`config.mk`:
```
export PLATFORM = asap7
export DESIGN_NAME = mem_port_arbiter
export DESIGN_NICKNAME = d
export VERILOG_FILES = /design/src/rtl/mem_port_arbiter.sv
export SDC_FILE = /design/constraint.sdc
export NUM_CORES = 1
export LEC_CHECK = 0
export ABC_AREA = 1
export BUFFER_PORTS_ARGS = -buffer_cell BUFx3_ASAP7_75t_R
export CELL_PAD_IN_SITES_DETAIL_PLACEMENT = 1
export CELL_PAD_IN_SITES_GLOBAL_PLACEMENT = 1
export CORE_MARGIN = 1
export CORE_UTILIZATION = 35
export CORNER = WC
export DETAILED_ROUTE_END_ITERATION = 10
export GPL_ROUTABILITY_DRIVEN = 0
export PLACE_DENSITY_LB_ADDON = 0.1
export REMOVE_ABC_BUFFERS = 1
export SLEW_MARGIN = 25
export SYNTH_ARGS = -nofsm -noshare
export SYNTH_HDL_FRONTEND = slang
export SYNTH_SLANG_ARGS = --single-unit
```
`constraint.sdc`:
```
# times in ps, capacitances in fF
create_clock -name clk -period 450 [get_ports clk]
set_input_delay 90 -clock clk [delete_from_list [all_inputs] [get_ports clk]]
set_output_delay 90 -clock clk [all_outputs]
set_load 5 [all_outputs]
```
`src/rtl/mem_port_arbiter.sv`:
```
// -----------------------------------------------------------------------------
// mem_port_arbiter
//
// Shares one combinational memory port between instruction fetch (IF,
// read-only) and the load/store unit (LSU, read/write). Each granted access
// drives mem_en for exactly one cycle, so the memory model sees exactly one
// read or write call per request.
//
// Sequence per access: IDLE (grant) -> ACCESS (mem_en=1) -> RESP (resp_valid=1).
// The LSU has priority. If IF has been waiting through STARVE_LIMIT
// consecutive LSU grants, the next grant goes to IF.
//
// Ports:
//   clk, rst_n                      clock (rising edge), async active-low reset
//   if_req_valid/ready, if_addr     IF read request handshake
//   if_resp_valid, if_rdata         IF response pulse and held read data
//   lsu_req_valid/ready, lsu_wen,   LSU request handshake; wen=1 is a write
//   lsu_addr, lsu_wdata, lsu_wmask
//   lsu_resp_valid, lsu_rdata       LSU response pulse; rdata is 0 for writes
//   mem_en, mem_wen, mem_raddr,     memory port; all zero outside ACCESS
//   mem_waddr, mem_wdata, mem_wmask
//   mem_rdata                       combinational read data from the model
// -----------------------------------------------------------------------------
module mem_port_arbiter #(
   parameter int ADDR_W       = 64,
   parameter int DATA_W       = 64,
   parameter int STARVE_LIMIT = 4
) (
   input  logic              clk,
   input  logic              rst_n,

   input  logic              if_req_valid,
   output logic              if_req_ready,
   input  logic [ADDR_W-1:0] if_addr,
   output logic              if_resp_valid,
   output logic [DATA_W-1:0] if_rdata,

   input  logic              lsu_req_valid,
   output logic              lsu_req_ready,
   input  logic              lsu_wen,
   input  logic [ADDR_W-1:0] lsu_addr,
   input  logic [DATA_W-1:0] lsu_wdata,
   input  logic [7:0]        lsu_wmask,
   output logic              lsu_resp_valid,
   output logic [DATA_W-1:0] lsu_rdata,

   output logic              mem_en,
   output logic              mem_wen,
   output logic [ADDR_W-1:0] mem_raddr,
   output logic [ADDR_W-1:0] mem_waddr,
   output logic [DATA_W-1:0] mem_wdata,
   output logic [7:0]        mem_wmask,
   input  logic [DATA_W-1:0] mem_rdata
);

   localparam int CNT_W = $clog2(STARVE_LIMIT + 1);
   localparam logic [CNT_W-1:0] LIMIT = CNT_W'(STARVE_LIMIT);

   typedef enum logic [1:0] {
      IDLE   = 2'd0,
      ACCESS = 2'd1,
      RESP   = 2'd2
   } state_t;

   state_t           state;
   logic             owner_lsu;   // 1: access in flight belongs to the LSU
   logic [CNT_W-1:0] starve_cnt;  // consecutive LSU grants while IF waited
   logic             grant_lsu;
   logic             grant_if;

   // Grant decision. Only made in IDLE. It is gated by rst_n so that no ready
   // is shown while reset is asserted.
   // NOTE: every signal driven here gets a default first, so no path leaves
   // it unassigned and no latch is inferred.
   always_comb begin
      grant_lsu = 1'b0;
      grant_if  = 1'b0;
      if (rst_n && state == IDLE) begin
         if (lsu_req_valid && (!if_req_valid || starve_cnt < LIMIT))
            grant_lsu = 1'b1;
         else if (if_req_valid)
            grant_if = 1'b1;
      end
   end

   assign if_req_ready  = grant_if;
   assign lsu_req_ready = grant_lsu;

   // The request is latched straight into the mem_* registers at the grant
   // edge. Those registers are non-zero only for the single ACCESS cycle.
   // NOTE: state is updated with non-blocking assignments, so every branch
   // reads the values from before the edge.
   always_ff @(posedge clk or negedge rst_n) begin
      if (!rst_n) begin
         state          <= IDLE;
         owner_lsu      <= 1'b0;
         starve_cnt     <= '0;
         mem_en         <= 1'b0;
         mem_wen        <= 1'b0;
         mem_raddr      <= '0;
         mem_waddr      <= '0;
         mem_wdata      <= '0;
         mem_wmask      <= '0;
         if_resp_valid  <= 1'b0;
         if_rdata       <= '0;
         lsu_resp_valid <= 1'b0;
         lsu_rdata      <= '0;
      end else begin
         case (state)
            IDLE: begin
               if (grant_lsu) begin
                  state     <= ACCESS;
                  owner_lsu <= 1'b1;
                  mem_en    <= 1'b1;
                  mem_wen   <= lsu_wen;
                  mem_raddr <= lsu_addr;
                  mem_waddr <= lsu_addr;
                  mem_wdata <= lsu_wen ? lsu_wdata : '0;
                  mem_wmask <= lsu_wen ? lsu_wmask : 8'h00;
                  // The count only grows while IF is actually being passed over.
                  starve_cnt <= if_req_valid ? starve_cnt + CNT_W'(1) : '0;
               end else if (grant_if) begin
                  state      <= ACCESS;
                  owner_lsu  <= 1'b0;
                  mem_en     <= 1'b1;
                  mem_wen    <= 1'b0;
                  mem_raddr  <= if_addr;
                  mem_waddr  <= if_addr;
                  mem_wdata  <= '0;
                  mem_wmask  <= 8'h00;
                  starve_cnt <= '0;
               end
            end

            ACCESS: begin
               state     <= RESP;
               mem_en    <= 1'b0;
               mem_wen   <= 1'b0;
               mem_raddr <= '0;
               mem_waddr <= '0;
               mem_wdata <= '0;
               mem_wmask <= 8'h00;
               if (owner_lsu) begin
                  lsu_resp_valid <= 1'b1;
                  lsu_rdata      <= mem_wen ? '0 : mem_rdata;
               end else begin
                  if_resp_valid <= 1'b1;
                  if_rdata      <= mem_rdata;
               end
            end

            RESP: begin
               state          <= IDLE;
               if_resp_valid  <= 1'b0;
               lsu_resp_valid <= 1'b0;
            end

            default: begin
               state <= IDLE;
            end
         endcase
      end
   end

endmodule

```
Yosys cells after proc, flatten, opt, wreduce, memory -nomap -nowiden
Cells that the tools add are included.
- register bits: 274
- bits of input ports: 269
- output and inout port bits: 334
- word-level logic and storage cells: 68
- add/subtract/negate cells: 1
- $lt $le $gt $ge: 1
- equal/unequal tests: 5
- mux-type cells: 34
- bitwise logic cells: 1
- reductions and logical operators: 14
- operator list (kind ; count):
    64-bit two-way mux ; 6
    64-bit case mux with 2 select lines ; 2
    8-bit two-way mux ; 3
    8-bit case mux with 2 select lines ; 1
    1-bit two-way mux ; 12
    2-bit AND reduction ; 6
    3-bit two-way mux ; 3
    1-bit case mux with 2 select lines ; 4
    2-bit nonzero test ; 3
    2-bit two-way mux ; 2
    2-bit != test (second input constant) ; 2
    2-bit case mux with 2 select lines ; 1
    3-bit by 1-bit adder with 3-bit output (second input constant) ; 1
    3-bit < comparator (second input constant) ; 1
    3-bit != test (second input constant) ; 1
    2-bit by 1-bit == test with 1-bit output (second input constant) ; 1
    2-bit == test (second input constant) ; 1
    1-bit logical AND ; 2
    2-bit logical NOT ; 1
    1-bit logical NOT ; 1
    1-bit logical OR ; 1
    1-bit NOT ; 1

Logic depth before layout (Yosys ltp)
Gate-level depths: netlist (run 1).
- depth after elaboration: 8
- depth in mapped cells: 8
- depth with buffers taken out: 6

Worst setup path after synthesis (run 1)
Ideal clock, no wire load.
- path kind: reg-to-output
- start: register starve_cnt[2]
- end: output port if_req_ready
- data arrival time: 366.0 ps
- setup slack: -6.0 ps
- stages on the path, launching flop included: 5
- cell sequence: DFFASRHQNx1 OAI21x1 BUFx2 BUFx2 AND5x1
- word-level cells in the longest chain between the ends: 5
- RTL lines (element ; RTL line ; RTL):
    start, declared ; 67 ; logic [CNT_W-1:0] starve_cnt;
    start signal, assigned ; 121 ; starve_cnt <= if_req_valid ? starve_cnt + CNT_W'(1) : '0;
    3-bit < comparator ; 79 ; if (lsu_req_valid && (!if_req_valid || starve_cnt < LIMIT))
    1-bit logical OR ; 79 ;
    1-bit logical AND ; 79 ;
    1-bit two-way mux ; 79 ;
    1-bit two-way mux ; 78 ; if (rst_n && state == IDLE) begin
    end, declared ; 33 ; output logic if_req_ready,
Every way passes these cells.

Worst setup path in the final report (run 1)
- start: register state[1]
- end: output port lsu_req_ready
- word-level cells in the longest chain between the ends: 3
- RTL lines (element ; RTL line ; RTL):
    start, declared ; 65 ; state_t state;
    start signal, assigned ; 95 ; state <= IDLE;
    start signal, assigned ; 112 ; state <= ACCESS;
    start signal, assigned ; 123 ; state <= ACCESS;
    2-bit logical NOT ; 78 ;
    1-bit logical AND ; 78 ;
    1-bit two-way mux ; 78 ;
    end, declared ; 39 ; output logic lsu_req_ready,
Every way passes these cells.

==> results of run 1 <==
report_power, final:
| part | switching [uW] | total (uW) | internal (uW) | leakage (uW) |
|---|---|---|---|---|
| sequential | 79.1 | 827 | 747 | 0.592 |
| combinational | 854 | 1400 | 542 | 2.39 |
| clock | 205 | 455 | 250 | 0.150 |
| total | 1140 | 2680 | 1540 | 3.14 |
worst paths after layout:
path / slack [ps] / to / depth (start not counted)
min: 10 / mem_wdata[50]$_DFFE_PN0P_ / 3
min in group asynchronous: 31 / state[1]$_DFFE_PN0P_ / 3
min reg2reg: 101 / mem_en$_DFFE_PN0P_ / 2
max: -28 / lsu_req_ready / 5
max reg2reg: 10 / mem_waddr[37]$_DFFE_PN0P_ / 7
max in group asynchronous: 111 / mem_wdata[2]$_DFFE_PN0P_ / 8
flip-flops by register name, summed over array words and instances, names as in the netlist, 2 cells and up:
| signal | flops |
|---|---|
| state | 2 |
| mem_wmask | 8 |
| if_rdata | 64 |
| lsu_rdata | 64 |
| starve_cnt | 3 |
| mem_waddr | 64 |
| mem_wdata | 64 |
cell type report:
| class | instances | area (sq um) |
|---|---|---|
| fillers | 4024 | 297 |
| flip-flops and latches | 274 | 104 |
| multi-input cells | 743 | 74.7 |
| repair buffers | 747 | 68.0 |
| inverters | 342 | 15.0 |
| tie cells | 274 | 12.0 |
| clock buffers | 27 | 6.85 |
| well taps | 178 | 5.19 |
| clock inverters | 4 | 0.335 |
layer usage:
layer  routed length (microns)  global-route usage (%)  vias to the layer above  part of all wire (%)
M1                           -                       -                     6163                     -
M2                        2320                    23.5                     9056                    36
M3                        2770                    19.9                     1128                    43
M4                         806                    5.64                      368                    13
M5                         526                    5.44                        6                   8.2
M6                           3                  0.0537                        0                 0.047
M7                           0                       0                        -                     0
worst max-delay path: stages, from the launching register on:
cell         delay (ps)
DFFASRHQNx1         108
NAND3x1              41
BUFx6f               35
NOR2x2               13
BUFx6f               34
BUFx12f              29
layout by cell type, fill, tap and decap left out, drive strengths merged:
master	instances
DFFASRHQN	274
AO21	206
OAI21	130
NAND2	66
TIEHI	274
XOR2	1
OA21	64
NOR3	64
BUF	774
AO22	2
NAND3	1
AND2	2
INV	346
AND3	138
NOR2	67
AOI21	1
AND5	1
metrics by stage:
| stage | util [%] | cells |
|---|---|---|
| 2_1_floorplan | - | 1633 |
| 3_3_place_gp | 46.4 | 2475 |
| 3_5_place_dp | 46.5 | 2478 |
| 4_1_cts | 48.6 | 2578 |
| 5_1_grt | 49.1 | 2589 |
| 6_report | 49.1 | 2589 |
cells by family (layout without fill, tap and decap cells):
family	Yosys count	count (layout)	synth area share, %
buffers and inverters	513	1120	13.4
AO/OA/AOI/OAI	403	403	19.4
AND/OR/NAND/NOR	339	339	16.7
flip-flops	274	274	50.4
other	1	274	0.0212
XOR/XNOR	1	1	0.0778
timing repair:
action                                  CTS  global route
endpoints found under the hold margin    64            15
gates resized for setup                  10             6
hold buffers                             64             1
setup buffers                             5             2
pin swaps                                 2             1
endpoints found under the setup margin    2            86
==> qor.yml, run 1 <==
floorplan:
  die_area_sq_um: 690
  design.core.area_sq_um: 583
  num_io_pins: 603
  rows: 89
  initial_utilization_pct: 35.4
  dieHeight_microns: 26.3
  die_w_microns: 26.3
sta:
  post-route-min-period_ps: 478
  finalMaxSlewViolations: 0
  rsz0062_at_grt: "yes"
  max_slew_margin_pct: 42.3
  fin_crit_sh_pct: 106
  hold_viol_final: 0
  fin_setup_tns_ps: -54.2
  finalSetupViolCount: 2
  worstMarginPinSlew_ps: 185
  fin_hold_ws_ps: 9.99
  setup_ws_ps: -28.2
  timing.fmax_mhz: 2090
  skew_ps: 11.9
routing:
  ant_nets: 0
  via_per_inst: 6.46
  drtIter0Drc: 267
  wl_microns: 6420
  route.detailed.drc: 0
  dr.pass1.iters: 4
  avgRoutedWirePerCell_microns: 2.48
  via_count: 16700
layout:
  layout-drive-gt1-share_pct: 35.2
  num_antenna_cells: 0
  num-nets-final: 2669
  area_growth_pct: 38.7
  final_cell_area_sq_um: 286
power:
  power_uw: 2680
  ir_worst_vdd_mv: 2.95
  leakagePower_uw: 3.14
  power_density_nw_per_um2: 9370
grt:
  grt_usage_pct: 11.0
  grt_pass1_wl_microns: 9640
  overflow: 0
  grt_pass1_vias: 16400
  grt_max_degree: 74
synthesis:
  yosysMostFrequentCell: "INVx1"
  synth_seq_cells: 274
  synth_top_cell_by_area: "DFFASRHQNx1"
  yosysTopAreaCellShare_pct: 50.4
  synth_ff_type: "DFFASRHQNx1"
  synth_warnings: 1
  synth.avg_cell_area_sq_um: 0.135
  synthTopCellsByCount: "INVx1 (341), DFFASRHQNx1 (274), AO21x1 (206)"
  synthCells: 1531
  async_flop_share_pct: 100
  synth_area_leaders: "DFFASRHQNx1 (50%), AO21x1 (8.7%), OAI21x1 (7.4%)"
  synth_cell_types: 19
  yosysSeqAreaShare_pct: 50.4
  syn_area_sq_um: 206
setup_path:
  worstSetupStartpoint: "state[1]$_DFFE_PN0P_"
  r2r-start: "state[1]$_DFFE_PN0P_"
  end_kind: "output port"
  critPathMaxFanout: 3
  startpoint_type: "register"
  setup.worst_path.class: "register to output port"
  arrival_ps: 388
  worst_ep_required_time_ps: 360
placed_design:
  hpwl_microns: 4900
  portBuffers: 602
  dp_slack_ps: 1.26
  dpl_cell_area_sq_um: 271
cts:
  cts-root-buf: "BUFx8"
  tritoncts: "built"
  htree_levels: 1
  clock_latency_ps: 125
  clockBufferDepth: 3
  numCtsBuffers: 18
  clk_pin_slew_ps: 24
  cts_sinks: 274
job:
  drv_cap: 0
outcome:
  status: "complete, but fails checks"
  violations: "negative setup slack"
min_path:
  hp-class: "input port to register"
  min_from: "lsu_wdata[50]"
Note: power is estimated with default switching activity, not from simulation.
==> run 2: changes to the inputs <==
- ABC_AREA: 1 -> not set
==> run 2 against run 1 <==
  * Sequential power down 7.5%
  * Largest cell class unchanged
  * Maximum frequency up 4.4%
  * Sequential share of layout area up 3.1 points
  * Worst hold slack better by 2.6 ps
  * Sequential cell count unchanged
  * The flow still finishes with violations (negative setup slack)
  * Combinational power down 15%
  * Die area down 4.9%
  * Power down 11%
  * Critical path type unchanged
  * Via count up 1.6%
  * Critical endpoint unchanged
  * Final area down 7.7%
  * Wire length up 5.8%
==> qor.yml, run 2 <==
outcome:
  status: "complete, but fails checks"
  violations: "negative setup slack"
cts:
  clockBufferDepth: 3
  numCtsBuffers: 17
  tritoncts: "built"
  htree_levels: 1
  clock_latency_ps: 127
  cts-root-buf: "BUFx8"
  clk_pin_slew_ps: 26
  cts_sinks: 274
sta:
  finalMaxSlewViolations: 0
  finalSetupViolCount: 2
  max_slew_margin_pct: 34.4
  worstMarginPinSlew_ps: 210
  fin_hold_ws_ps: 12.6
  post-route-min-period_ps: 458
  fin_crit_sh_pct: 102
  rsz0062_at_grt: "yes"
  setup_ws_ps: -8.17
  skew_ps: 13.5
  hold_viol_final: 0
  timing.fmax_mhz: 2180
layout:
  layout-drive-gt1-share_pct: 39.1
  area_growth_pct: 35.0
  n_fill_cell: 3670
  stdcell_count: 2306
  layout_common_cells: "BUFx3 (614), DFFASRHQNx1 (274), TIEHIx1 (274)"
  num_antenna_cells: 0
  num-nets-final: 2390
  layout_commonest_cell: "BUFx3"
  final_cell_area_sq_um: 264
floorplan:
  die_area_sq_um: 657
  num_io_pins: 603
  design.core.area_sq_um: 554
  die_w_microns: 25.6
  dieHeight_microns: 25.6
  rows: 87
  initial_utilization_pct: 35.3
setup_path:
  startpoint_type: "register"
  arrival_ps: 368
  critPathMaxFanout: 3
  end_kind: "output port"
  worst_ep_required_time_ps: 360
  r2r-start: "state[0]$_DFFE_PN0P_"
  r2r_cells: 6
  setup.worst_path.class: "register to output port"
  worstSetupStartpoint: "state[0]$_DFFE_PN0P_"
synthesis:
  synth.avg_cell_area_sq_um: 0.142
  async_flop_share_pct: 100
  yosysTopAreaCellShare_pct: 53.2
  synth_area_leaders: "DFFASRHQNx1 (53%), BUFx2 (9.8%), INVx1 (6.2%)"
  synth_cell_types: 23
  synthCells: 1372
  synthTopCellsByCount: "INVx1 (276), DFFASRHQNx1 (274), BUFx2 (264)"
  synth_ff_type: "DFFASRHQNx1"
  synth_seq_cells: 274
  syn_area_sq_um: 195
  synth_warnings: 1
  yosysMostFrequentCell: "INVx1"
  yosysSeqAreaShare_pct: 53.2
  synth_top_cell_by_area: "DFFASRHQNx1"
min_path:
  min_path_cells: 3
  min_from: "if_addr[61]"
  hp-class: "input port to register"
placed_design:
  dp.cells: 2189
  dpl_cell_area_sq_um: 249
  portBuffers: 602
  hpwl_microns: 4850
routing:
  via_count: 17000
  wl_microns: 6790
  route.detailed.drc: 0
  via_per_inst: 7.37
  ant_nets: 0
  avgRoutedWirePerCell_microns: 2.94
  drtIter0Drc: 509
  dr.pass1.iters: 4
grt:
  grt_max_degree: 80
  overflow: 0
  grt_pass1_vias: 16000
  grt_usage_pct: 11.9
  grt_pass1_wl_microns: 9700
power:
  power_uw: 2390
  power_density_nw_per_um2: 9070
  ir_worst_vdd_mv: 3.12
  leakagePower_uw: 2.81
job:
  drv_cap: 0
-- run 2: changes by cell type after synthesis, sizes merged, moves of 65 or more --
cell,delta
AND3,-74
AND4,+68
AND5,+66
AO21,-75
AO32,+72
BUF,+103
INV,-65
NOR2,-67
OAI21,-125
-- run 2: area by class of cell --
| cell class | count | area, sq um | area share, % |
|---|---|---|---|
| Tap cell | 174 | 5.07 | 1.92 |
| Inverter | 277 | 12.2 | 4.64 |
| Clock inverter | 9 | 1.08 | 0.409 |
| Sequential cell | 274 | 104 | 39.4 |
| Multi-Input combinational cell | 546 | 58.7 | 22.3 |
| Clock buffer | 21 | 5.80 | 2.20 |
| Tie cell | 274 | 12.0 | 4.54 |
| Timing Repair Buffer | 731 | 65.1 | 24.7 |
-- run 2: worst max-delay path: stages, from the launching register on --
cell         delay, ps
DFFASRHQNx1         95
AND4x2              63
OAI21x1             27
INVx3               22
BUFx6f              32
-- run 2: cells by family after synthesis --
family          share of synthesized area, %
compound gates                          19.2
buf+inv                                 16.8
flops                                   53.2
other cells                           0.0224
simple gates                            10.8
-- run 2: path summary, 6_finish.rpt --
check	endpoint	slack, ps
max in group asynchronous	mem_wdata[58]$_DFFE_PN0P_	153
min in group asynchronous	state[1]$_DFFE_PN0P_	14
max reg2reg	lsu_rdata[37]$_DFFE_PN0P_	3
max	lsu_req_ready	-8
min	mem_waddr[61]$_DFFE_PN0P_	13
min reg2reg	lsu_resp_valid$_DFFE_PN0P_	85
-- run 2: through the flow --
stage	utilization, %	TNS [ps]	worst slack, ps
6_report	47.6	-15.2	-8.17
5_1_grt	47.6	-49.5	-28.4
4_1_cts	47.2	-33.8	-18.2
3_5_place_dp	44.9	0	36.0
3_3_place_gp	44.9	0	36.6
2_1_floorplan	-	-189439	-922
-- run 2: layer usage --
metal	wire length (microns)	up-vias	part of all wire [%]	GRT usage, %
M1	-	5877	-	-
M2	2360	9334	35	26.1
M3	2890	1440	43	21.2
M4	1040	341	15	7.13
M5	503	4	7.4	5.09
M6	0	0	0	0
M7	0	-	0	0
-- run 2: what timing repair did --
action,in CTS,in global routing
setup buffers,6,1
resized for setup,5,5
endpoints found under the setup margin,2,83
hold endpoints to repair,74,0
hold buffers,74,0
pin swaps,0,1
-- run 2: where the power goes --
group	leakage, uW	switching (uW)	total (uW)	internal [uW]
logic	2.08	737	1190	456
registers	0.593	49.3	765	715
clock network	0.140	212	434	222
total	2.81	998	2390	1390
